Note: the PDK is modified. The flow below ran on ASAP7 with modified .lib files, in which the cells' delays, pin capacitances and power were randomly rescaled. The results are therefore not those of the original ASAP7. The other PDK files (.lef, .gds, wire RC) are unchanged.

### config.mk
export PLATFORM = asap7
export DESIGN_NAME = uart_byte_ctrl_flat
export DESIGN_NICKNAME = d
export VERILOG_FILES = /design/src/rtl/uart_pkg.sv /design/src/rtl/uart_byte_ctrl_if.sv /design/src/rtl/uart_rx.sv /design/src/rtl/uart_byte_ctrl.sv /design/src/flat_wrapper.sv
export SDC_FILE = /design/constraint.sdc
export NUM_CORES = 1
export LEC_CHECK = 0
export ABC_AREA = 1
export BUFFER_PORTS_ARGS = -buffer_cell BUFx2_ASAP7_75t_R
export CORE_MARGIN = 1
export CORE_UTILIZATION = 55
export CORNER = TC
export DETAILED_ROUTE_END_ITERATION = 8
export PLACE_DENSITY = 0.76
export SYNTH_ARGS = -nofsm -noshare
export SYNTH_HDL_FRONTEND = slang
export SYNTH_HIERARCHICAL = 1
export SYNTH_MINIMUM_KEEP_SIZE = 0
export SYNTH_SLANG_ARGS = --single-unit
export TC_NLDM_LIB_FILES = /design/modified/asap7sc7p5t_AO_RVT_TT_nldm_211120.lib /design/modified/asap7sc7p5t_INVBUF_RVT_TT_nldm_220122.lib /design/modified/asap7sc7p5t_OA_RVT_TT_nldm_211120.lib /design/modified/asap7sc7p5t_SIMPLE_RVT_TT_nldm_211120.lib /design/modified/asap7sc7p5t_SEQ_RVT_TT_nldm_220123.lib
### constraint.sdc
# times in ps, capacitances in fF
create_clock -name clk -period 220 [get_ports clk]
set_clock_uncertainty 10 [all_clocks]
set_input_delay 22 -clock clk [delete_from_list [all_inputs] [get_ports clk]]
set_output_delay 22 -clock clk [all_outputs]
set_load 2 [all_outputs]
### src/rtl/uart_pkg.sv
// Shared types and constants for the byte-level UART engine and the control decoder.
package uart_pkg;

    localparam int unsigned UART_CLK_PER_BIT_DEF = 868;

    localparam logic UART_CMD_SEND = 1'b1;
    localparam logic UART_CMD_RECV = 1'b0;

    typedef enum logic [2:0] {
        ST_IDLE,
        ST_TX_START,
        ST_TX_DATA,
        ST_TX_STOP,
        ST_RX_WAIT,
        ST_DONE
    } uart_state_e;

    typedef enum logic [1:0] {
        RX_HUNT,
        RX_START,
        RX_DATA,
        RX_STOP
    } uart_rx_state_e;

endpackage

### src/rtl/uart_byte_ctrl_if.sv
// Command/response bundle between the control decoder (master) and the UART engine (slave).
interface uart_byte_ctrl_if;
    logic       uart_go;
    logic       rors;
    logic [7:0] tx_data;
    logic [7:0] rx_data;
    logic       uart_done;
    logic       rx_overflow;

    modport master (output uart_go, rors, tx_data, input  rx_data, uart_done, rx_overflow);
    modport slave  (input  uart_go, rors, tx_data, output rx_data, uart_done, rx_overflow);
endinterface

### src/rtl/uart_rx.sv
// 8N1 deserialiser: 2-flop synchroniser, mid-bit sampling, one-cycle valid strobe per good frame.
module uart_rx
    import uart_pkg::*;
#(
    parameter int unsigned CLK_PER_BIT = UART_CLK_PER_BIT_DEF
) (
    input  logic       clk,
    input  logic       rstn,
    input  logic       i_en,
    input  logic       i_rxd,
    output logic [7:0] o_byte,
    output logic       o_valid
);
    localparam int unsigned CNT_W = $clog2(CLK_PER_BIT);
    localparam int unsigned HALF  = CLK_PER_BIT / 2;

    logic [1:0]       r_sync;
    logic             r_prev;
    uart_rx_state_e   r_state;
    logic [CNT_W-1:0] r_cnt;
    logic [2:0]       r_idx;
    logic [7:0]       r_shift;
    logic [7:0]       r_byte;
    logic             r_valid;
    logic             w_rxd;
    logic             w_bit_end;

    assign w_rxd     = r_sync[1];
    assign w_bit_end = (r_cnt == CNT_W'(CLK_PER_BIT - 1));
    assign o_byte    = r_byte;
    assign o_valid   = r_valid;

    always_ff @(posedge clk) begin
        if (!rstn) begin
            r_sync  <= 2'b11;
            r_prev  <= 1'b1;
            r_state <= RX_HUNT;
            r_cnt   <= '0;
            r_idx   <= '0;
            r_shift <= '0;
            r_byte  <= '0;
            r_valid <= 1'b0;
        end else begin
            r_sync  <= {r_sync[0], i_rxd};
            r_prev  <= w_rxd;
            r_valid <= 1'b0;
            if (!i_en) begin
                r_state <= RX_HUNT;
                r_cnt   <= '0;
            end else begin
                case (r_state)
                    RX_HUNT: begin
                        if (r_prev && !w_rxd) begin
                            r_state <= RX_START;
                            r_cnt   <= '0;
                        end
                    end
                    // half a bit after the detected edge: still low means a real start bit
                    RX_START: begin
                        if (r_cnt == CNT_W'(HALF - 1)) begin
                            r_cnt <= '0;
                            r_idx <= '0;
                            r_state <= w_rxd ? RX_HUNT : RX_DATA;
                        end else begin
                            r_cnt <= r_cnt + CNT_W'(1);
                        end
                    end
                    RX_DATA: begin
                        if (w_bit_end) begin
                            r_cnt   <= '0;
                            r_shift <= {w_rxd, r_shift[7:1]};
                            r_idx   <= r_idx + 3'd1;
                            if (r_idx == 3'd7) r_state <= RX_STOP;
                        end else begin
                            r_cnt <= r_cnt + CNT_W'(1);
                        end
                    end
                    RX_STOP: begin
                        if (w_bit_end) begin
                            r_cnt   <= '0;
                            r_state <= RX_HUNT;
                            if (w_rxd) begin
                                r_byte  <= r_shift;
                                r_valid <= 1'b1;
                            end
                        end else begin
                            r_cnt <= r_cnt + CNT_W'(1);
                        end
                    end
                    default: r_state <= RX_HUNT;
                endcase
            end
        end
    end
endmodule

### src/rtl/uart_byte_ctrl.sv
// Byte UART engine for SENDB/RECVB: one command at a time, single-cycle uart_done on completion.
// Optional receive FIFO selected with `define UART_RX_FIFO_EN.
module uart_byte_ctrl
    import uart_pkg::*;
#(
    parameter int unsigned CLK_PER_BIT = UART_CLK_PER_BIT_DEF
`ifdef UART_RX_FIFO_EN
    , parameter int unsigned RX_FIFO_DEPTH = 8
`endif
) (
    input  logic             clk,
    input  logic             rstn,
    uart_byte_ctrl_if.slave  bus,
    output logic             txd,
    input  logic             rxd
);
    localparam int unsigned CNT_W = $clog2(CLK_PER_BIT);

    uart_state_e      r_state;
    logic [CNT_W-1:0] r_cnt;
    logic [2:0]       r_idx;
    logic [7:0]       r_tx_byte;
    logic             r_txd;
    logic             r_done;
    logic [7:0]       r_rx_data;
    logic [7:0]       w_rx_byte;
    logic             w_rx_valid;
    logic             w_rx_en;
    logic             w_bit_end;

    assign w_bit_end     = (r_cnt == CNT_W'(CLK_PER_BIT - 1));
    assign txd           = r_txd;
    assign bus.uart_done = r_done;
    assign bus.rx_data   = r_rx_data;

`ifdef UART_RX_FIFO_EN
    localparam int unsigned PTR_W = $clog2(RX_FIFO_DEPTH);

    logic [7:0]     r_mem [RX_FIFO_DEPTH];
    logic [PTR_W-1:0] r_wr;
    logic [PTR_W-1:0] r_rd;
    logic [PTR_W:0]   r_count;
    logic             r_ovf;
    logic             w_empty;
    logic             w_full;
    logic             w_pop;
    logic             w_push;
    logic             w_drop;

    // a byte arriving while a receive waits goes straight to rx_data, bypassing the FIFO
    assign w_rx_en  = 1'b1;
    assign w_empty  = (r_count == '0);
    assign w_full   = (r_count == (PTR_W + 1)'(RX_FIFO_DEPTH));
    assign w_pop    = (r_state == ST_IDLE) && bus.uart_go && (bus.rors == UART_CMD_RECV) && !w_empty;
    assign w_push   = w_rx_valid && (r_state != ST_RX_WAIT) && !w_full;
    assign w_drop   = w_rx_valid && (r_state != ST_RX_WAIT) && w_full;
    assign bus.rx_overflow = r_ovf;

    always_ff @(posedge clk) begin
        if (w_push) r_mem[r_wr] <= w_rx_byte;
    end

    always_ff @(posedge clk) begin
        if (!rstn) begin
            r_wr    <= '0;
            r_rd    <= '0;
            r_count <= '0;
            r_ovf   <= 1'b0;
        end else begin
            if (w_push) r_wr <= r_wr + PTR_W'(1);
            if (w_pop)  r_rd <= r_rd + PTR_W'(1);
            if (w_push && !w_pop)      r_count <= r_count + (PTR_W + 1)'(1);
            else if (!w_push && w_pop) r_count <= r_count - (PTR_W + 1)'(1);
            if (w_drop) r_ovf <= 1'b1;
        end
    end
`else
    assign w_rx_en         = (r_state == ST_RX_WAIT);
    assign bus.rx_overflow = 1'b0;
`endif

    uart_rx #(.CLK_PER_BIT(CLK_PER_BIT)) u_rx (
        .clk     (clk),
        .rstn    (rstn),
        .i_en    (w_rx_en),
        .i_rxd   (rxd),
        .o_byte  (w_rx_byte),
        .o_valid (w_rx_valid)
    );

    always_ff @(posedge clk) begin
        if (!rstn) begin
            r_state   <= ST_IDLE;
            r_cnt     <= '0;
            r_idx     <= '0;
            r_tx_byte <= '0;
            r_txd     <= 1'b1;
            r_done    <= 1'b0;
            r_rx_data <= '0;
        end else begin
            r_done <= 1'b0;
            case (r_state)
                ST_IDLE: begin
                    if (bus.uart_go) begin
                        if (bus.rors == UART_CMD_SEND) begin
                            r_tx_byte <= bus.tx_data;
                            r_txd     <= 1'b0;
                            r_cnt     <= '0;
                            r_state   <= ST_TX_START;
                        end
`ifdef UART_RX_FIFO_EN
                        else if (!w_empty) begin
                            r_rx_data <= r_mem[r_rd];
                            r_done    <= 1'b1;
                            r_state   <= ST_DONE;
                        end
`endif
                        else begin
                            r_state <= ST_RX_WAIT;
                        end
                    end
                end
                ST_TX_START: begin
                    if (w_bit_end) begin
                        r_cnt   <= '0;
                        r_idx   <= '0;
                        r_txd   <= r_tx_byte[0];
                        r_state <= ST_TX_DATA;
                    end else begin
                        r_cnt <= r_cnt + CNT_W'(1);
                    end
                end
                ST_TX_DATA: begin
                    if (w_bit_end) begin
                        r_cnt <= '0;
                        if (r_idx == 3'd7) begin
                            r_txd   <= 1'b1;
                            r_state <= ST_TX_STOP;
                        end else begin
                            r_idx <= r_idx + 3'd1;
                            r_txd <= r_tx_byte[r_idx + 3'd1];
                        end
                    end else begin
                        r_cnt <= r_cnt + CNT_W'(1);
                    end
                end
                ST_TX_STOP: begin
                    if (w_bit_end) begin
                        r_cnt   <= '0;
                        r_done  <= 1'b1;
                        r_state <= ST_DONE;
                    end else begin
                        r_cnt <= r_cnt + CNT_W'(1);
                    end
                end
                ST_RX_WAIT: begin
                    if (w_rx_valid) begin
                        r_rx_data <= w_rx_byte;
                        r_done    <= 1'b1;
                        r_state   <= ST_DONE;
                    end
                end
                ST_DONE:  r_state <= ST_IDLE;
                default:  r_state <= ST_IDLE;
            endcase
        end
    end
endmodule

### src/flat_wrapper.sv
// flat-port wrapper written by rule: the top's interface ports become plain ports
module uart_byte_ctrl_flat import uart_pkg::*;
#(
    parameter int unsigned CLK_PER_BIT = UART_CLK_PER_BIT_DEF

)
  (clk, rstn, txd, rxd, bus_uart_go, bus_rors, bus_tx_data, bus_rx_data, bus_uart_done, bus_rx_overflow);
  uart_byte_ctrl_if bus_i ();
  input  logic clk;
  input  logic rstn;
  output logic txd;
  input  logic rxd;
  input wire logic [$bits(bus_i.uart_go)-1:0] bus_uart_go;
  input wire logic [$bits(bus_i.rors)-1:0] bus_rors;
  input wire logic [$bits(bus_i.tx_data)-1:0] bus_tx_data;
  output wire logic [$bits(bus_i.rx_data)-1:0] bus_rx_data;
  output wire logic [$bits(bus_i.uart_done)-1:0] bus_uart_done;
  output wire logic [$bits(bus_i.rx_overflow)-1:0] bus_rx_overflow;
  assign bus_i.uart_go = bus_uart_go;
  assign bus_i.rors = bus_rors;
  assign bus_i.tx_data = bus_tx_data;
  assign bus_rx_data = bus_i.rx_data;
  assign bus_uart_done = bus_i.uart_done;
  assign bus_rx_overflow = bus_i.rx_overflow;
  uart_byte_ctrl #(.CLK_PER_BIT(CLK_PER_BIT)) u_core (.clk(clk), .rstn(rstn), .bus(bus_i), .txd(txd), .rxd(rxd));
endmodule
### asap7_excerpts/config.mk
# Excerpt of asap7/config.mk
# A value set with ?= is a default, which the design's own settings replace.
export DONT_USE_CELLS          = *x1p*_ASAP7* *xp*_ASAP7*
export DONT_USE_CELLS          += SDF* ICG*
export IO_PLACER_H             ?= M4
export IO_PLACER_V             ?= M5
export PLACE_DENSITY ?= 0.60
export MIN_ROUTING_LAYER       ?= M2
export MIN_CLK_ROUTING_LAYER   ?= M4
export MAX_ROUTING_LAYER       ?= M7
### asap7_excerpts/tech.lef
# Excerpt of asap7/lef/asap7_tech_1x_201209.lef
LAYER M2
  TYPE ROUTING ;
  DIRECTION HORIZONTAL ;
  WIDTH 0.018 ;
  PITCH 0.045 0.036 ;
END M2
LAYER M3
  TYPE ROUTING ;
  DIRECTION VERTICAL ;
  PITCH 0.036 ;
  WIDTH 0.018 ;
END M3
LAYER M4
  TYPE ROUTING ;
  DIRECTION HORIZONTAL ;
  PITCH 0.048 ;
  WIDTH 0.024 ;
END M4
LAYER M5
  TYPE ROUTING ;
  DIRECTION VERTICAL ;
  PITCH 0.048 ;
  WIDTH 0.024 ;
END M5
LAYER M6
  TYPE ROUTING ;
  DIRECTION HORIZONTAL ;
  PITCH 0.064 ;
  WIDTH 0.032 ;
END M6
LAYER M7
  TYPE ROUTING ;
  DIRECTION VERTICAL ;
  PITCH 0.064 ;
  WIDTH 0.032 ;
  TYPE ROUTING ;
  DIRECTION VERTICAL ;
END M7
# Excerpt of asap7/lef/asap7sc7p5t_28_R_1x_220121a.lef
SITE asap7sc7p5t
  CLASS CORE ;
  SIZE 0.054 BY 0.270 ;
END asap7sc7p5t
### asap7_excerpts/setRC.tcl
# Excerpt of asap7/setRC.tcl
# Resistance in kohm and capacitance in fF, per um of wire. Final timing uses extracted values instead.
set_layer_rc -layer M2 -resistance 4.62311E-02 -capacitance 1.84542E-01
set_layer_rc -layer M3 -resistance 3.63251E-02 -capacitance 1.53955E-01
set_layer_rc -layer M4 -resistance 2.03083E-02 -capacitance 1.89434E-01
set_layer_rc -layer M5 -resistance 1.93005E-02 -capacitance 1.71593E-01
set_layer_rc -layer M6 -resistance 1.18619E-02 -capacitance 1.76146E-01
set_layer_rc -layer M7 -resistance 1.25311E-02 -capacitance 1.47030E-01
set_wire_rc -signal -resistance 3.23151E-02 -capacitance 1.73323E-01
set_wire_rc -clock -resistance 5.13971E-02 -capacitance 1.44549E-01
### asap7_excerpts/modified/cells.lib
/* modified .lib (not the original values) */
/* Excerpt of the modified library that the flow read. Cells: for some kinds of gate, the type with
   the most total area after synthesis of the first run. It also covers part of the worst setup path
   after layout of the first run. Some of that path's arcs have their delay table, with only the
   index points near the path's slews and loads. Further tables are examples, with their first few
   index points only. Units and nominal conditions, the same in each file, are given once. Other
   cells, attributes and tables are omitted. */
/* /design/modified/asap7sc7p5t_AO_RVT_TT_nldm_211120.lib (modified) */
library (asap7sc7p5t_AO_RVT_TT_nldm_211120) {
  delay_model : table_lookup;
  capacitive_load_unit (1,ff);
  leakage_power_unit : "1pW";
  time_unit : "1ps";
  voltage_unit : "1V";
  input_threshold_pct_fall : 50;
  input_threshold_pct_rise : 50;
  nom_voltage : 0.7;
  output_threshold_pct_fall : 50;
  output_threshold_pct_rise : 50;
  slew_lower_threshold_pct_fall : 10;
  slew_lower_threshold_pct_rise : 10;
  slew_upper_threshold_pct_fall : 90;
  slew_upper_threshold_pct_rise : 90;
  lu_table_template (delay_template_7x7_x1) {
    variable_1 : input_net_transition;
    variable_2 : total_output_net_capacitance;
  }
  cell (AO21x1_ASAP7_75t_R) {
    area : 0.08748;
    leakage_power () {
      value : 104.346;
    }
    pin (Y) {
      direction : output;
      function : "(A1 * A2) + (B)";
      timing () {
        related_pin : "A1";
        timing_sense : positive_unate;
        timing_type : combinational;
        cell_rise (delay_template_7x7_x1) {
          index_1 ("5, 10, 20");
          index_2 ("0.72, 1.44, 2.88");
          values ( \
            "11.2751, 13.4881, 17.5094", \
            "12.0243, 14.2362, 18.2538", \
            "13.4005, 15.6148, 19.6405" \
          );
        }
      }
    }
    pin (A1) {
      direction : input;
      capacitance : 0.822917;
    }
    pin (A2) {
      direction : input;
      capacitance : 0.84363;
    }
    pin (B) {
      direction : input;
      capacitance : 0.844691;
    }
  }
}
/* /design/modified/asap7sc7p5t_INVBUF_RVT_TT_nldm_220122.lib (modified) */
library (asap7sc7p5t_INVBUF_RVT_TT_nldm_211120) {
  lu_table_template (delay_template_7x7_x1) {
    variable_1 : input_net_transition;
    variable_2 : total_output_net_capacitance;
  }
  cell (BUFx2_ASAP7_75t_R) {
    area : 0.0729;
    leakage_power () {
      value : 121.419;
    }
    pin (Y) {
      direction : output;
      function : "A";
      timing () {
        related_pin : "A";
        timing_sense : positive_unate;
        timing_type : combinational;
        cell_rise (delay_template_7x7_x1) {
          index_1 ("5, 10, 20");
          index_2 ("1.44, 2.88, 5.76");
          values ( \
            "10.969, 13.1166, 16.9866", \
            "12.1204, 14.2229, 18.1638", \
            "14.2129, 16.3296, 20.1825" \
          );
        }
      }
    }
    pin (A) {
      direction : input;
      capacitance : 0.758676;
    }
  }
  cell (INVx1_ASAP7_75t_R) {
    area : 0.04374;
    leakage_power () {
      value : 49.624;
    }
    pin (Y) {
      direction : output;
      function : "!A";
    }
    pin (A) {
      direction : input;
      capacitance : 0.694319;
    }
  }
  cell (INVx2_ASAP7_75t_R) {
    area : 0.05832;
    pin (Y) {
      direction : output;
      function : "!A";
      timing () {
        related_pin : "A";
        timing_sense : negative_unate;
        timing_type : combinational;
        cell_fall (delay_template_7x7_x1) {
          index_1 ("20, 40, 80");
          index_2 ("1.44, 2.88");
          values ( \
            "5.6611, 7.65667", \
            "7.43388, 10.1921", \
            "9.69925, 13.5146" \
          );
        }
      }
    }
    pin (A) {
      direction : input;
      capacitance : 1.33595;
    }
  }
}
/* /design/modified/asap7sc7p5t_OA_RVT_TT_nldm_211120.lib (modified) */
library (asap7sc7p5t_OA_RVT_TT_nldm_211120) {
  lu_table_template (delay_template_7x7_x1) {
    variable_1 : input_net_transition;
    variable_2 : total_output_net_capacitance;
  }
  power_lut_template (power_template_7x7_x1) {
    variable_1 : input_transition_time;
    variable_2 : total_output_net_capacitance;
  }
  cell (OAI21x1_ASAP7_75t_R) {
    area : 0.11664;
    leakage_power () {
      value : 149.891;
    }
    pin (Y) {
      direction : output;
      function : "(!A1 * !A2) + (!B)";
      timing () {
        related_pin : "A2";
        timing_sense : negative_unate;
        timing_type : combinational;
        cell_rise (delay_template_7x7_x1) {
          index_1 ("5, 10");
          index_2 ("0.72, 1.44, 2.88");
          values ( \
            "6.096, 7.7693, 11.09", \
            "6.89763, 8.57559, 11.9081" \
          );
        }
      }
      internal_power () {
        related_pin : "B";
        when : "(!A1 * A2)";
        rise_power (power_template_7x7_x1) {
          index_1 ("5, 10, 20");
          index_2 ("0.72, 1.44");
          values ( \
            "0.571227, 0.577362", \
            "0.554588, 0.5657", \
            "0.547357, 0.550605" \
          );
        }
      }
    }
    pin (A1) {
      direction : input;
      capacitance : 1.50174;
    }
    pin (A2) {
      direction : input;
      capacitance : 1.28587;
    }
    pin (B) {
      direction : input;
      capacitance : 1.68843;
    }
  }
}
/* /design/modified/asap7sc7p5t_SIMPLE_RVT_TT_nldm_211120.lib (modified) */
library (asap7sc7p5t_SIMPLE_RVT_TT_nldm_211120) {
  lu_table_template (delay_template_7x7_x1) {
    variable_1 : input_net_transition;
    variable_2 : total_output_net_capacitance;
  }
  power_lut_template (power_template_7x7_x1) {
    variable_1 : input_transition_time;
    variable_2 : total_output_net_capacitance;
  }
  cell (AND2x4_ASAP7_75t_R) {
    area : 0.1458;
    pin (Y) {
      direction : output;
      function : "(A * B)";
      timing () {
        related_pin : "B";
        timing_sense : positive_unate;
        timing_type : combinational;
        cell_rise (delay_template_7x7_x1) {
          index_1 ("5, 10, 20");
          index_2 ("2.88, 5.76");
          values ( \
            "11.2054, 13.3609", \
            "12.1073, 14.2555", \
            "14.0263, 16.1689" \
          );
        }
      }
    }
    pin (A) {
      direction : input;
      capacitance : 1.22738;
    }
    pin (B) {
      direction : input;
      capacitance : 1.1837;
    }
  }
  cell (AND3x1_ASAP7_75t_R) {
    area : 0.08748;
    leakage_power () {
      value : 64.4864;
    }
    pin (Y) {
      direction : output;
      function : "(A * B * C)";
    }
    pin (A) {
      direction : input;
      capacitance : 0.707706;
    }
    pin (B) {
      direction : input;
      capacitance : 0.663618;
    }
    pin (C) {
      direction : input;
      capacitance : 0.662748;
    }
  }
  cell (NAND2x1_ASAP7_75t_R) {
    area : 0.08748;
    leakage_power () {
      value : 90.3231;
    }
    pin (Y) {
      direction : output;
      function : "(!A) + (!B)";
      timing () {
        related_pin : "A";
        timing_sense : negative_unate;
        timing_type : combinational;
        cell_rise (delay_template_7x7_x1) {
          index_1 ("5, 10");
          index_2 ("0.72, 1.44");
          values ( \
            "8.71676, 11.2067", \
            "10.1577, 12.7294" \
          );
        }
      }
      internal_power () {
        related_pin : "B";
        rise_power (power_template_7x7_x1) {
          index_1 ("5, 10");
          index_2 ("0.72, 1.44");
          values ( \
            "0.273392, 0.284267", \
            "0.262636, 0.271157" \
          );
        }
      }
    }
    pin (A) {
      direction : input;
      capacitance : 1.11891;
    }
    pin (B) {
      direction : input;
      capacitance : 1.11907;
    }
  }
  cell (NOR2x1_ASAP7_75t_R) {
    area : 0.08748;
    leakage_power () {
      value : 45.1345;
    }
    pin (Y) {
      direction : output;
      function : "(!A * !B)";
      timing () {
        related_pin : "A";
        timing_sense : negative_unate;
        timing_type : combinational;
        cell_rise (delay_template_7x7_x1) {
          index_1 ("5, 10");
          index_2 ("0.72, 1.44, 2.88");
          values ( \
            "7.59685, 9.89336, 14.4175", \
            "8.8276, 11.1422, 15.6899" \
          );
        }
      }
    }
    pin (A) {
      direction : input;
      capacitance : 1.17159;
    }
    pin (B) {
      direction : input;
      capacitance : 1.1901;
    }
  }
  cell (OR3x1_ASAP7_75t_R) {
    area : 0.08748;
    leakage_power () {
      value : 100.762;
    }
    pin (Y) {
      direction : output;
      function : "(A) + (B) + (C)";
    }
    pin (A) {
      direction : input;
      capacitance : 0.579679;
    }
    pin (B) {
      direction : input;
      capacitance : 0.542001;
    }
    pin (C) {
      direction : input;
      capacitance : 0.542281;
    }
  }
  cell (OR4x1_ASAP7_75t_R) {
    area : 0.10206;
    pin (Y) {
      direction : output;
      function : "(A) + (B) + (C) + (D)";
      timing () {
        related_pin : "B";
        timing_sense : positive_unate;
        timing_type : combinational;
        cell_fall (delay_template_7x7_x1) {
          index_1 ("10, 20, 40");
          index_2 ("0.72, 1.44, 2.88");
          values ( \
            "20.1525, 22.4774, 26.2366", \
            "21.3957, 23.7144, 27.4732", \
            "24.0408, 26.3517, 30.1336" \
          );
        }
      }
    }
    pin (A) {
      direction : input;
      capacitance : 0.584252;
    }
    pin (B) {
      direction : input;
      capacitance : 0.540818;
    }
    pin (C) {
      direction : input;
      capacitance : 0.536821;
    }
    pin (D) {
      direction : input;
      capacitance : 0.555887;
    }
  }
  cell (TIELOx1_ASAP7_75t_R) {
    area : 0.04374;
    leakage_power () {
      value : 0.92713;
    }
    pin (L) {
      direction : output;
      function : "0";
    }
  }
  cell (XOR2x2_ASAP7_75t_R) {
    area : 0.16038;
    leakage_power () {
      value : 241.688;
    }
    pin (Y) {
      direction : output;
      function : "(A * !B) + (!A * B)";
      timing () {
        related_pin : "A";
        timing_sense : positive_unate;
        timing_type : combinational;
        when : "!B";
        cell_rise (delay_template_7x7_x1) {
          index_1 ("5, 10");
          index_2 ("1.44, 2.88");
          values ( \
            "20.3816, 23.8383", \
            "21.449, 24.9032" \
          );
        }
      }
    }
    pin (A) {
      direction : input;
      capacitance : 1.13263;
    }
    pin (B) {
      direction : input;
      capacitance : 1.1956;
    }
  }
}
/* /design/modified/asap7sc7p5t_SEQ_RVT_TT_nldm_220123.lib (modified) */
library (asap7sc7p5t_SEQ_RVT_TT_nldm_220123) {
  lu_table_template (delay_template_7x7) {
    variable_1 : input_net_transition;
    variable_2 : total_output_net_capacitance;
  }
  power_lut_template (passive_power_template_7x1) {
    variable_1 : input_transition_time;
  }
  cell (DFFHQNx1_ASAP7_75t_R) {
    area : 0.2916;
    leakage_power () {
      value : 160.816;
    }
    pin (QN) {
      direction : output;
      function : "IQN";
      timing () {
        related_pin : "CLK";
        timing_sense : non_unate;
        timing_type : rising_edge;
        cell_rise (delay_template_7x7) {
          index_1 ("20, 40");
          index_2 ("2.88, 5.76");
          values ( \
            "51.7493, 62.3948", \
            "56.0762, 66.7183" \
          );
        }
      }
    }
    pin (CLK) {
      direction : input;
      capacitance : 0.498473;
      internal_power () {
        when : "(!D * !QN)";
        fall_power (passive_power_template_7x1) {
          index_1 ("5, 10");
          values ( \
            "1.14194, 1.13511" \
          );
        }
      }
    }
    pin (D) {
      direction : input;
      capacitance : 0.586763;
    }
    ff (IQN,IQNN) {
      clocked_on : "CLK";
      next_state : "!D";
    }
  }
}
(results with the modified .lib)
== After elaboration in Yosys (flattened, before gate mapping) ==
Cells that the tools add are included.

* Register bits after elaboration: 69
* Bits of input ports: 13
* Output and inout bits: 11
* Word-level logic and storage cells: 109

* $add $sub $neg: 4
* Magnitude comparators: 1
* Equal/unequal tests: 25
* Muxes and demuxes: 42
* Reductions and logical operators: 22

{| class="wikitable"
|+ Operators with widths
! kind !! count
|-
| 10-bit two-way mux || 6
|-
| 3-bit two-way mux || 12
|-
| 10-bit one-hot mux with 3 select lines || 1
|-
| 10-bit by 1-bit adder with 10-bit output, second input constant || 2
|-
| 10-bit equality test, second input constant || 2
|-
| 10-bit one-hot mux with 2 select lines || 1
|-
| 2-bit != test, second input constant || 8
|-
| 4-bit AND reduction || 4
|-
| 3-bit one-hot mux with 5 select lines || 1
|-
| 2-bit two-way mux || 6
|-
| 3-bit one-hot mux with 2 select lines || 2
|-
| 10-bit by 9-bit equality test with 1-bit output, second input constant || 1
|-
| 2-bit by 1-bit != test with 1-bit output, second input constant || 5
|-
| 5-bit AND reduction || 2
|-
| 3-bit equality test, second input constant || 3
|-
| 1-bit two-way mux || 9
|-
| 3-bit AND reduction || 3
|-
| 2-bit one-hot mux with 4 select lines || 1
|-
| 3-bit by 1-bit adder with 3-bit output, second input constant || 2
|-
| 3-bit by 2-bit equality test with 1-bit output, second input constant || 2
|-
| 6-bit AND reduction || 1
|-
| 2-bit nonzero test || 3
|-
| 2-bit equality test, second input constant || 2
|-
| 3-bit by 4-bit < comparator with 1-bit output, second input constant || 1
|-
| 13 further kinds || 14
|}

== Logic depth before layout (Yosys ltp) ==
Gate-level depths: netlist of the first run.

* Depth after elaboration: 6
* Gate-level depth with buffers: 9
* Mapped depth without buffers: 8

== Modules after synthesis ==
The synthesis of the first run kept the hierarchy.

{| class="wikitable"
|+ Modules (own cells, without submodules)
! module !! instances !! cells an instance !! area an instance (um^2) !! seq. area each (um^2)
|-
| uart_byte_ctrl || 1 || 241 || 27.935 || 9.914
|-
| uart_rx || 1 || 214 || 26.594 || 10.206
|}

== Worst setup path before layout of the first run ==
Ideal clock, no wire load.

* Path kind: reg-to-reg
* Start: register u_core.r_state[2]
* End: register u_core.u_rx.r_idx[1]
* Arrival time: 170.3 ps
* Required time: 202.4 ps
* Slack: 32.1 ps
* Stages on the path, launching flop included: 9
* Clock period less this slack: 187.9 ps
* Cell sequence: DFFHQNx1 INVx4 AND3x1 AND3x1 INVx1 OR4x2 AND2x4 OAI21x1 AND2x4

* Word-level cells in the longest chain between the ends: 2

{| class="wikitable"
|+ RTL lines
! item !! RTL line !! source
|-
| from (decl) || uart_byte_ctrl.sv:19 || <nowiki>uart_state_e r_state;</nowiki>
|-
| from (signal assigned) || uart_byte_ctrl.sv:93 || <nowiki>r_state <= ST_IDLE;</nowiki>
|-
| from (signal assigned) || uart_byte_ctrl.sv:109 || <nowiki>r_state <= ST_TX_START;</nowiki>
|-
| from (signal assigned) || uart_byte_ctrl.sv:119 || <nowiki>r_state <= ST_RX_WAIT;</nowiki>
|-
| 3-bit equality test || uart_byte_ctrl.sv:78 || <nowiki>assign w_rx_en = (r_state == ST_RX_WAIT);</nowiki>
|-
| net u_core.w_rx_en || uart_byte_ctrl.sv:28 || <nowiki>logic w_rx_en;</nowiki>
|-
| 4-bit AND reduction (no line) || n/a ||
|-
| to (signal assigned) || uart_rx.sv:72 || <nowiki>r_idx <= r_idx + 3'd1;</nowiki>
|-
| to (decl) || uart_rx.sv:21 || <nowiki>logic [2:0] r_idx;</nowiki>
|}

The timed path passes the listed nets, and every way through them passes these cells.
A chain may end at the register's enable or synchronous reset.

== Final worst setup path of the first run ==
* Start: register u_core.u_rx.r_cnt[4]
* End: register u_core.u_rx.r_idx[1]

* Word-level cells in the longest chain between the ends: 3

{| class="wikitable"
|+ RTL lines
! item !! RTL line !! source
|-
| from (decl) || uart_rx.sv:20 || <nowiki>logic [CNT_W-1:0] r_cnt;</nowiki>
|-
| from (signal assigned) || uart_rx.sv:65 || <nowiki>r_cnt <= r_cnt + CNT_W'(1);</nowiki>
|-
| from (signal assigned) || uart_rx.sv:75 || <nowiki>r_cnt <= r_cnt + CNT_W'(1);</nowiki>
|-
| from (signal assigned) || uart_rx.sv:87 || <nowiki>r_cnt <= r_cnt + CNT_W'(1);</nowiki>
|-
| 10-bit by 9-bit equality test with 1-bit output or 10-bit equality test (tied branches) || uart_rx.sv:60, uart_rx.sv:29 ||
|-
| 2-bit != test (no line) || n/a ||
|-
| 4-bit AND reduction (no line) (*) || n/a ||
|}

Every way passes the cells marked *; elsewhere a longest branch is shown, timed or not.

== The excerpt's cells in the synthesized netlist of the first run ==
{| class="wikitable"
|+ Instances and area
! cell type !! count !! total area (um^2)
|-
| DFFHQNx1 || 69 || 20.120
|-
| NAND2x1 || 48 || 4.199
|-
| OAI21x1 || 33 || 3.849
|-
| INVx1 || 68 || 2.974
|-
| AND3x1 || 30 || 2.624
|-
| AO21x1 || 29 || 2.537
|-
| OR3x1 || 21 || 1.837
|-
| OR4x1 || 17 || 1.735
|-
| AND2x4 || 6 || 0.875
|-
| NOR2x1 || 10 || 0.875
|-
| BUFx2 || 9 || 0.656
|-
| INVx2 || 10 || 0.583
|-
| XOR2x2 || 2 || 0.321
|-
| TIELOx1 || 1 || 0.044
|-
| types not in the excerpt (20) || 102 || 11.300
|-
| total || 455 || 54.529
|}

== Worst setup path after layout of the first run, arc by arc ==
Extracted parasitics: loads include the wires, and delays are computed at the effective capacitance, not at the whole load.

* Path kind: reg-to-reg
* Launch clock arrival: 44.0 ps

{| class="wikitable"
|+ Arcs
! cell type !! arc !! transitions !! input wire delay (ps) !! slew at the input (ps) !! fanout !! load (fF) !! arc delay (ps)
|-
| DFFHQNx1 || CLK -> QN || rise -> rise || 0.0 || 26.9 || 5 || 5.53 || 62.7
|-
| INVx2 || A -> Y || rise -> fall || 0.5 || 48.7 || 3 || 2.35 || 9.7
|-
| OR4x1 || B -> Y || fall -> fall || 0.1 || 11.3 || 2 || 2.36 || 24.9
|-
| OR4x1 || D -> Y || fall -> fall || 0.2 || 15.0 || 10 || 12.44 || 45.8
|-
| AND2x4 || B -> Y || fall -> fall || 1.5 || 56.3 || 2 || 2.89 || 20.0
|-
| OAI21x1 || A2 -> Y || fall -> rise || 0.3 || 7.0 || 1 || 1.26 || 7.6
|-
| AND2x4 || B -> Y || rise -> rise || 0.1 || 14.8 || 1 || 0.79 || 11.5
|}

* Arrival time: 229.1 ps
* Required time: 244.2 ps
* Slack: 15.1 ps

(results with the modified .lib)
==> metrics.md, run 1 <==
| Metric | Value |
|---|---|
| Filler cells | 509 |
| Synth Warn # | 34 |
| Worst-path fanout max | 10 |
| Die W | 12.0 µm |
| Post-synthesis cell type count | 34 |
| RSZ-0062 raised after global routing | false |
| PD cells | 26100 nW/µm² |
| Starting Density | 56.8% |
| GP Congestion | 0.534 |
| Clock Sink Count | 69 |
| Clock transition at path regs | 27 ps |
| RR Startpoint | u_core/u_rx/r_cnt[4] |
| Endpoints failing setup | 0 |
| Levels on crit path | 6 |
| Core Util, Final | 63.7% |
| Worst Setup Start Kind | flip-flop |
| Commonest non-fill, non-tap cell in the layout | DFFHQNx1 |
| Worst Max-Slew Pin Slew | 74.2 ps |
| Placed cell area | 57.6 µm² |
| Count of final hold-check violations | 0 |
| Post-Syn Area | 54.5 µm² |
| Comb pwr share | 26.3% |
| Post-CTS Setup Inserts | 0 |
| Routed length per instance | 1.57 µm |
| Layout cell share with drive strength beyond 1 | 30.5% |
| Antenna fix cells | 0 |
| Overflow after GRT | 0 |
| CP arrival | 229 ps |
| Largest net degree at the start of global routing | 39 |
| Max-slew violations | 0 |
| Max-slew headroom | 76.8% |
| Worst hold path type | input port to flip-flop |
| Io pins | 24 |
| Crit-path max cell delay | 63 ps |
| Register bit total from synthesis | 69 |
| Worst setup EP type | flip-flop |
| Worst Path Required | 244 ps |
| Pre-antenna DRT Iters | 3 |
| HPWL Detailed | 666 µm |
| Share of the clock period used by the worst path | 93.1% |
| GRT Total Usage | 8.39% |
| Worst Setup SP | u_core/u_rx/r_cnt[4] |
| CTS tree | done |
| Bufs and invs on worst path | 1 |
| DR vias/cell | 6.53 |
| WL final | 920 µm |
| CTS buffer count | 9 |
| Syn_nets | 468 |
| Register area share after synthesis | 36.9% |
| Skew-Pair Late Insertion Delay | 45 ps |
| P_sw | 400 µW |
| First-pass GRT wire length | 1580 µm |
| Worst path cell trace | INVx2 > OR4x1 > OR4x1 > AND2x4 > OAI21x1 > AND2x4 |
| Path depth of the worst reg2reg path | 6 |
| Internal Power | 1200 µW |
| Root Buffer Master | BUFx2 |
| Mean post-synth cell area | 0.120 µm² |
| DR vias | 3831 |
| Clk buf depth | 2 |
| Status | completed |
| Top Family by Delay on Critical Path | simple AND/OR/NAND/NOR gates |
| Synth Instances | 455 |
| Starting DRT DRC Count | 80 |
| H-Tree Depth | 3 |
| # port buffers | 22 |
| Finished Cell Area | 61.2 µm² |
| Leak pwr | 0.0493 µW |
| Die area | 143 µm² |
| FP Rows | 36 |
| Final nets | 523 |
| DRC errors left | 0 |
| Worst setup path end | u_core/u_rx/r_idx[1] |
| Vias in the first global route | 3715 |
| Switch share | 25.0% |
| FMAX | 4.88 GHz |
| Area Overhead vs Synth | 12.2% |
| Setup Crit Path Kind | flip-flop to flip-flop |
| Reg2reg end | u_core/u_rx/r_idx[1] |
| R2r setup slk | 15 ps |
| Setup_tns | 0 ps |
| Die Ht | 12.0 µm |
| Most frequent cells in the layout | DFFHQNx1, INVx1, BUFx2 |
| Number of max-cap violations | 0 |
| VDD IR-drop max | 11.5 mV |
| Power consumption | 1600 µW |
| Clk pwr share | 22.0% |
| DRT antenna net count | 0 |
| Part of the power in registers | 51.7% |
| Final min period | 205 ps |
| Core box area | 96.1 µm² |
| Critical path's slowest cell | DFFHQNx1 |
==> power groups by stage <==
stage	registers [µW]	clock network, µW	logic, µW
after floorplan	863	0	377
after global routing	827	367	435
after global placement	859	0	404
after CTS	826	354	420
final	826	352	421
after detailed placement	859	0	407
==> cells in the mapped netlist <==
master	instances	area, µm²
INVx4	1	0.0875
AOI221x1	1	0.204
TIELOx1	1	0.0437
NAND2x2	1	0.146
BUFx3	2	0.175
OA21x2	7	0.714
OA211x2	8	0.933
AND3x2	13	1.33
AND2x2	20	1.75
NOR2x1	10	0.875
NAND2x1	48	4.20
BUFx6f	4	0.583
AND2x4	6	0.875
DFFHQNx1	69	20.1
OR3x1	21	1.84
OR4x1	17	1.74
AO21x2	1	0.102
AND4x1	7	0.714
OAI22x1	3	0.437
AO21x1	29	2.54
BUFx2	9	0.656
OAI21x1	33	3.85
AND4x2	1	0.117
AO32x1	1	0.117
INVx2	10	0.583
AOI21x1	19	2.22
AND3x1	30	2.62
INVx8	1	0.146
OR2x2	7	0.612
NOR3x1	1	0.160
OR4x2	2	0.233
INVx1	68	2.97
XOR2x2	2	0.321
BUFx12f	2	0.525
==> area by class of cell <==
class / instances / area (µm²) / share of cell area, %
Multi-Input combinational cell: 288 / 28.6 / 46.8
Tie cell: 1 / 0.0437 / 0.0715
Tap cell: 72 / 2.10 / 3.43
Clock inverter: 4 / 0.379 / 0.620
Sequential cell: 69 / 20.1 / 32.9
Inverter: 80 / 3.79 / 6.20
Timing Repair Buffer: 61 / 4.77 / 7.79
Clock buffer: 12 / 1.33 / 2.17
==> tightest hold or removal path: stages <==
cell	delay, ps
BUFx2	12
NOR2x1	11
OAI22x1	6
AND3x1	10
OAI21x1	6
INVx1	4
==> sequential cells by signal (all words and copies together), names as in the netlist, 8 cells and up <==
name                 count
u_core/bus.rx_data       8
u_core/u_rx/r_shift      8
u_core/u_rx/r_cnt       10
u_core/u_rx/o_byte       8
u_core/r_cnt            10
u_core/r_tx_byte         8
==> metal layers <==
metal | part of all wire, % | wire (µm) | GRT usage [%]
M5 | 2.5 | 23 | 2.29
M4 | 5.5 | 51 | 1.96
M2 | 41 | 381 | 18.8
M7 | 0 | 0 | 0
M6 | 0 | 0 | 0
M3 | 50 | 463 | 17.7
==> stage by stage <==
stage          setup slack, ps  hold WS, ps  cells
3_5_place_dp              22.5         22.8    546
2_1_floorplan             32.1         11.8    455
6_report                  15.1         4.79    587
3_3_place_gp              24.8         22.7    546
4_1_cts                   16.3        0.777    586
5_1_grt                   9.98         3.81    587
==> how the worst min path moves through the flow <==
stage	cells after the start	from	endpoint	slack, ps
2_1_floorplan	2	rxd	u_core/u_rx/r_sync[0]	12
3_3_place_gp	3	rxd	u_core/u_rx/r_sync[0]	23
3_5_place_dp	3	rxd	u_core/u_rx/r_sync[0]	23
4_1_cts	6	bus_tx_data[0]	u_core/r_tx_byte[0]	0.8
5_1_grt	5	bus_uart_go	u_core/r_cnt[4]	4
6_report	6	bus_rors	u_core/r_state[0]	5
==> repair_timing <==
action,4_1_cts,5_1_grt
hold endpoints to repair,14,1
gates resized for setup,0,0
hold buffers,24,1
==> logic make-up (layout without fill, tap and decap cells) <==
group	count (synthesis)	in the layout	share of synthesized area [%]
buffers and inverters	97	157	10.5
other	1	1	0.0802
AO/OA/AOI/OAI	102	102	20.4
AND/OR/NAND/NOR	184	184	31.6
XOR/XNOR	2	2	0.588
flip-flops	69	69	36.9
Power figures use the tool's default switching activity.
==> run 2: changes to the inputs <==
- SETUP_SLACK_MARGIN: default -> 30.0
(results with the modified .lib)
==> metrics.md, run 2 (synthesis results as in run 1) <==
| Metric | Value |
|---|---|
| Internal Power | 1230 µW (+2.6%) |
| # port buffers | 22 (unchanged) |
| Routed length per instance | 1.60 µm (+2.1%) |
| FP Rows | 36 (unchanged) |
| Die W | 12.0 µm (unchanged) |
| Final min period | 187 ps (-17.4 ps) |
| H-Tree Depth | 3 (unchanged) |
| Commonest non-fill, non-tap cell in the layout | INVx1 |
| Skew-Pair Late Insertion Delay | 45 ps (about the same) |
| Max-slew headroom | 78.6% (+1.8 points) |
| Largest registers | u_core/r_cnt (10), u_core/u_rx/r_cnt (10) |
| PD cells | 26300 nW/µm² (+0.62%) |
| Root Buffer Master | BUFx2 |
| GP Congestion | 0.534 (unchanged) |
| Most frequent cells in the layout | INVx1, DFFHQNx1, BUFx2 |
| RSZ-0062 raised after global routing | true |
| DR vias | 3917 (+2.2%) |
| Number of max-cap violations | 0 (unchanged) |
| DR WL M3 | 486 µm (+5.0%) |
| P_sw | 409 µW (+2.2%) |
| VDD IR-drop max | 12.0 mV (+4.4%) |
| Comb pwr share | 28.2% (+1.9 points) |
| CTS buffer count | 9 (unchanged) |
| Worst Max-Slew Pin Slew | 68.4 ps (-5.77 ps) |
| Part of the power in registers | 50.3% (-1.4 points) |
| Max-slew violations | 0 (unchanged) |
| Final nets | 531 (+1.5%) |
| Clk buf depth | 2 (unchanged) |
| Worst hold path type | input port to flip-flop |
| Clock Sink Count | 69 (unchanged) |
| CP arrival | 212 ps (-17 ps) |
| Die Ht | 12.0 µm (unchanged) |
| Pre-antenna DRT Iters | 4 (+1) |
| Starting Density | 56.8% (unchanged) |
| Power consumption | 1640 µW (+2.5%) |
| Worst Setup Start Kind | flip-flop |
| Area Overhead vs Synth | 14.3% |
| Core box area | 96.1 µm² (unchanged) |
| DR WL M4 | 53 µm (+3.9%) |
| Io pins | 24 (unchanged) |
| Leak pwr | 0.0512 µW (+3.8%) |
| Vias in the first global route | 3789 (+2.0%) |
| Top Layer Used | M5 |
| Overflow after GRT | 0 (unchanged) |
| Switch share | 24.9% (-0.083 points) |
| Worst Path Required | 244 ps (about the same) |
| Clk pwr share | 21.5% (-0.5 points) |
| Count of final hold-check violations | 0 (unchanged) |
| M2 wire length | 388 µm (+1.8%) |
| Final WS setup | 32.5 ps (+17.4 ps) |
| CTS tree | done |
| Endpoints failing setup | 0 (unchanged) |
| Starting DRT DRC Count | 105 (+31%) |
| WL final | 952 µm (+3.5%) |
| Antenna fix cells | 0 (unchanged) |
| Status | completed |
| HPWL Detailed | 666 µm (unchanged) |
| Setup Crit Path Kind | flip-flop to flip-flop |
| DR vias/cell | 6.58 (+0.87%) |
| Place WS | 22.5 ps (unchanged) |
| GRT Total Usage | 8.64% (+0.25 points) |
| DRC errors left | 0 (unchanged) |
| DRT antenna net count | 0 (unchanged) |
| Worst-path fanout max | 5 (-5) |
| Core Util, Final | 64.9% (+1.2 points) |
| Share of the clock period used by the worst path | 85.2% (-7.9 points) |
| First-pass GRT wire length | 1620 µm (+2.7%) |
| Setup_tns | 0 ps (unchanged) |
| Layout cell share with drive strength beyond 1 | 32.9% (+2.4 points) |
| FMAX | 5.33 GHz (+9.3%) |
| Largest net degree at the start of global routing | 39 (unchanged) |
| Clock transition at path regs | 27 ps (about the same) |
| Worst setup EP type | flip-flop |
| Die area | 143 µm² (unchanged) |
-- run 2: changes by cell type in the layout (fill, tap and decap cells not counted), sizes merged --
cell  before  now
BUF       73   80
OR4       19   20
-- run 2: metal layers --
metal / global-route usage (%) / up-vias
M7: 0 / -
M6: 0 / 0
M5: 2.29 / 0
M4: 1.96 / 27
M3: 18.4 / 135
M2: 19.2 / 2121
M1: - / 1634
-- run 2: worst paths after layout --
| kind | start | to | slack [ps] | cells past startpoint |
|---|---|---|---|---|
| worst min-delay path | bus_rors | u_core/r_state[0] | 4 | 6 |
| worst max-delay path | u_core/u_rx/r_cnt[6] | u_core/u_rx/r_idx[1] | 33 | 6 |
| worst min register to register | u_core/u_rx/r_shift[0] | u_core/u_rx/o_byte[0] | 31 | 1 |
| worst max register to register | u_core/u_rx/r_cnt[6] | u_core/u_rx/r_idx[1] | 33 | 6 |
-- run 2: per-stage QoR --
stage	cell area (µm²)	hold WS, ps	instances
floorplan	54.5	11.8	455
global placement	57.6	22.7	546
detailed placement	57.6	22.8	546
CTS	61.8	0.777	593
global route	62.3	3.85	595
finish	62.3	4.39	595
-- run 2: final cells by class --
type | count | area (µm²)
fill | 496 | 33.7
timing repair buffer | 68 | 5.44
tap | 72 | 2.10
tie | 1 | 0.0437
multi-input combinational | 289 | 29.0
sequential | 69 | 20.2
clock inverter | 4 | 0.379
inverter | 80 | 3.79
clock buffer | 12 | 1.33
-- run 2: timing repair --
item | in CTS | in global routing
gates resized for setup | 5 | 5
pin swaps | 1 | 1
cloned | 1 | 0
endpoints found under the hold margin | 14 | 1
hold buffers | 24 | 1
setup buffers | 6 | 1
setup endpoints to repair | 28 | 14
-- run 2: critical path: stages, from the launching register on --
cell	delay (ps)
DFFHQNx2	62
OR2x2	17
OR3x1	21
OR4x2	32
AND2x4	14
OAI21x1	7
AND2x4	12
-- run 2: power by group through the flow --
| stage | sequential (µW) | clock, µW | combinational, µW |
|---|---|---|---|
| floorplan | 863 | 0 | 377 |
| global placement | 859 | 0 | 404 |
| detailed placement | 859 | 0 | 407 |
| CTS | 823 | 354 | 451 |
| global route | 826 | 367 | 477 |
| finish | 825 | 352 | 462 |
==> run 3: changes to the inputs <==
- ABC_AREA: 1 -> default
(results with the modified .lib)
==> metrics.md, run 3 <==
| Metric | Value |
|---|---|
| Worst Setup Start Kind | flip-flop |
| Status | completed |
| CTS tree | done |
| Leak pwr | 0.0478 µW (-6.5%) |
| # port buffers | 22 (unchanged) |
| CP arrival | 217 ps (+5 ps) |
| CTS buffer count | 9 (unchanged) |
| RSZ-0062 raised after global routing | true |
| Io pins | 24 (unchanged) |
| Skew-Pair Late Insertion Delay | 44 ps (about the same) |
| Filler cells | 500 (+0.81%) |
| DR vias | 3513 (-10%) |
| Cell Count, Final, Fillers Out | 521 (-12%) |
| GRT busiest layer | M2 |
| WL final | 810 µm (-15%) |
| Worst path cell trace | OR4x1 > OR4x1 > OR5x1 > BUFx6f > NAND2x1 > OA211x2 |
| GRT Total Usage | 7.58% (-1.1 points) |
| Top Family by Delay on Critical Path | simple AND/OR/NAND/NOR gates |
| First-pass GRT wire length | 1380 µm (-15%) |
| Worst Path Required | 243 ps (about the same) |
| Antenna fix cells | 0 (unchanged) |
| Starting DRT DRC Count | 60 (-43%) |
| Path depth of the worst reg2reg path | 6 (unchanged) |
| DRC errors left | 0 (unchanged) |
| Die Ht | 11.5 µm (-3.7%) |
| DR WL M4 | 35 µm (-34%) |
| Register area share after synthesis | 40.4% (+3.5 points) |
| Layout cell share with drive strength beyond 1 | 41.5% (+8.6 points) |
| Critical path's slowest cell | DFFHQNx2 |
| Overflow after GRT | 0 (unchanged) |
| Starting Density | 57.4% (+0.59 points) |
| Synth Instances | 390 (-14%) |
| Setup Crit Path Kind | flip-flop to flip-flop |
| Finished Cell Area | 57.0 µm² (-8.5%) |
| Most frequent cells in the layout | DFFHQNx1, INVx1, BUFx2 |
| Number of max-cap violations | 0 (unchanged) |
| Crit-path max cell delay | 51 ps (-11 ps) |
| Final nets | 461 (-13%) |
| Vias in the first global route | 3292 (-13%) |
| Root Buffer Master | BUFx2 |
| FMAX | 5.17 GHz (-3.1%) |
| Max-slew violations | 0 (unchanged) |
| Post-Syn Area | 49.8 µm² (-8.7%) |
| M3 global-route usage | 15.5% (-2.9 points) |
| Worst Max-Slew Pin Slew | 109 ps (+40.3 ps) |
| Setup_tns | 0 ps (unchanged) |
| DR vias/cell | 6.74 (+2.4%) |
| Clock Sink Count | 69 (unchanged) |
| Endpoints failing setup | 0 (unchanged) |
| Final min period | 193 ps (+6.03 ps) |
| HPWL Detailed | 556 µm (-17%) |
| M4 GRT Util | 2.15% (+0.20 points) |
| Synth top area share | 40.4% (+3.5 points) |
| Max-slew headroom | 66.0% (-13 points) |
| M2 track demand over resource | 16.8% (-2.4 points) |
| Worst setup EP type | flip-flop |
| GP Congestion | 0.571 (+6.9%) |
| Place WS | 25.1 ps (+2.58 ps) |
| VDD IR-drop max | 6.23 mV (-48%) |
| Hold Path Depth | 4 (-2) |
| Worst hold path type | input port to flip-flop |
| Synth top cells by count | DFFHQNx1, INVx1, NAND2x1, OA211x2, AND3x1 |
| Clock transition at path regs | 23 ps (-4 ps) |
| Final WS setup | 26.5 ps (-6.03 ps) |
| Most used cell, CP | OR4x1 |
| H-Tree Depth | 3 (unchanged) |
| Syn_nets | 403 (-14%) |
| Post-synthesis cell type count | 35 (+2.9%) |
| Count of final hold-check violations | 0 (unchanged) |
| Clk buf depth | 2 (unchanged) |
| Register area | 20.2 µm² (unchanged) |
| M2 wire length | 332 µm (-14%) |
| Placed cell area | 53.3 µm² (-7.6%) |
| Levels on crit path | 6 (unchanged) |
| Largest registers | u_core/r_cnt (10), u_core/u_rx/r_cnt (10) |
| Worst-path fanout max | 9 (+4) |
| DR WL M3 | 414 µm (-15%) |
| Cell taking the most area after synthesis | DFFHQNx1 |
| PD cells | 23300 nW/µm² (-11%) |
| Pre-antenna DRT Iters | 3 (-1) |
| Largest net degree at the start of global routing | 37 (-5.1%) |
| Register bit total from synthesis | 69 (unchanged) |
| DRT antenna net count | 0 (unchanged) |
| Placed cell count | 477 (-13%) |
| Multi-input logic area | 26.0 µm² (-11%) |
| Area Overhead vs Synth | 14.5% |
| FP Rows | 34 (-5.6%) |
| Prevailing post-synth register cell | DFFHQNx1 |
| Commonest non-fill, non-tap cell in the layout | DFFHQNx1 |
| Ys async rst share | 0% (unchanged) |
| Mean post-synth cell area | 0.128 µm² (+6.5%) |
| Bufs and invs on worst path | 1 (+1) |
| Routed length per instance | 1.55 µm (-2.8%) |
| Core box area | 86.8 µm² (-9.7%) |
| Die area | 133 µm² (-7.3%) |
| Synth Warn # | 34 (unchanged) |
| Die W | 11.5 µm (-3.7%) |
| Share of the clock period used by the worst path | 87.9% (+2.7 points) |
| Most common cell in the netlist | DFFHQNx1 |
| Area contributors post-synth | DFFHQNx1, OA211x2, NAND2x1 |
[run 3: changes by cell type in the layout (fill, tap and decap cells not counted), sizes merged, moves of 7 or more]
cell,before,now
OR4,20,10
AND3,43,21
OA21,7,15
INV,84,57
OAI21,33,11
AO21,30,12
OA211,8,46
AOI21,19,3
AND2,26,17
OR3,21,14
[run 3: final timing paths]
check | slack (ps) | start | to
max | 27 | u_core/u_rx/r_cnt[0] | u_core/u_rx/o_byte[3]
min | 5 | bus_tx_data[2] | u_core/r_tx_byte[2]
max reg2reg | 27 | u_core/u_rx/r_cnt[0] | u_core/u_rx/o_byte[3]
min reg2reg | 27 | u_core/u_rx/r_sync[0] | u_core/u_rx/r_sync[1]
[run 3: layer usage]
layer,vias to the layer above,share of wire (%)
M1,1455,-
M2,1912,41
M3,117,51
M4,29,4.3
M5,0,3.2
M6,0,0
M7,-,0
[run 3: area by class of cell]
cell class / count / share of cell area [%]
tap: 68 / 3.48
sequential: 69 / 35.4
clock buffer: 11 / 1.56
multi-input combinational: 250 / 45.6
clock inverter: 5 / 0.716
inverter: 52 / 4.02
timing repair buffer: 65 / 9.16
tie: 1 / 0.0767
[run 3: worst reg2reg max path: cells and delay by family (launching register included)]
family                 cells  stage delay (ps)
flip-flops                 1               51
AO/OA/AOI/OAI              1               16
AND/OR/NAND/NOR            4               91
buffers and inverters      1               16
[run 3: cell families after synthesis]
family,Yosys count,share of synthesized area [%]
XOR/XNOR,5,1.64
other,1,0.0879
AO/OA/AOI/OAI,94,21.7
buffers and inverters,71,8.12
flip-flops,69,40.4
AND/OR/NAND/NOR,150,28.1
[run 3: what timing repair did]
action / in CTS / in global routing
pin swaps: 2 / 5
resized for setup: 3 / 4
cloned: 1 / 1
setup buffers: 1 / 6
hold buffers: 19 / 0
setup endpoints to repair: 20 / 39
hold endpoints to repair: 9 / 0
[run 3: per-stage QoR]
step	util (%)	hold WS, ps	total power, µW
2_1_floorplan	-	15.2	1040
3_3_place_gp	61.4	25.3	1070
3_5_place_dp	61.4	25.3	1070
4_1_cts	64.8	2.38	1320
5_1_grt	65.7	2.06	1350
6_report	65.7	4.83	1330
[run 3: power breakdown]
part | leakage [µW] | internal [µW] | switching, µW
Sequential | 0.0108 | 791 | 16.4
Clock | 0.00125 | 117 | 148
Combinational | 0.0358 | 144 | 114
Total | 0.0478 | 1050 | 278
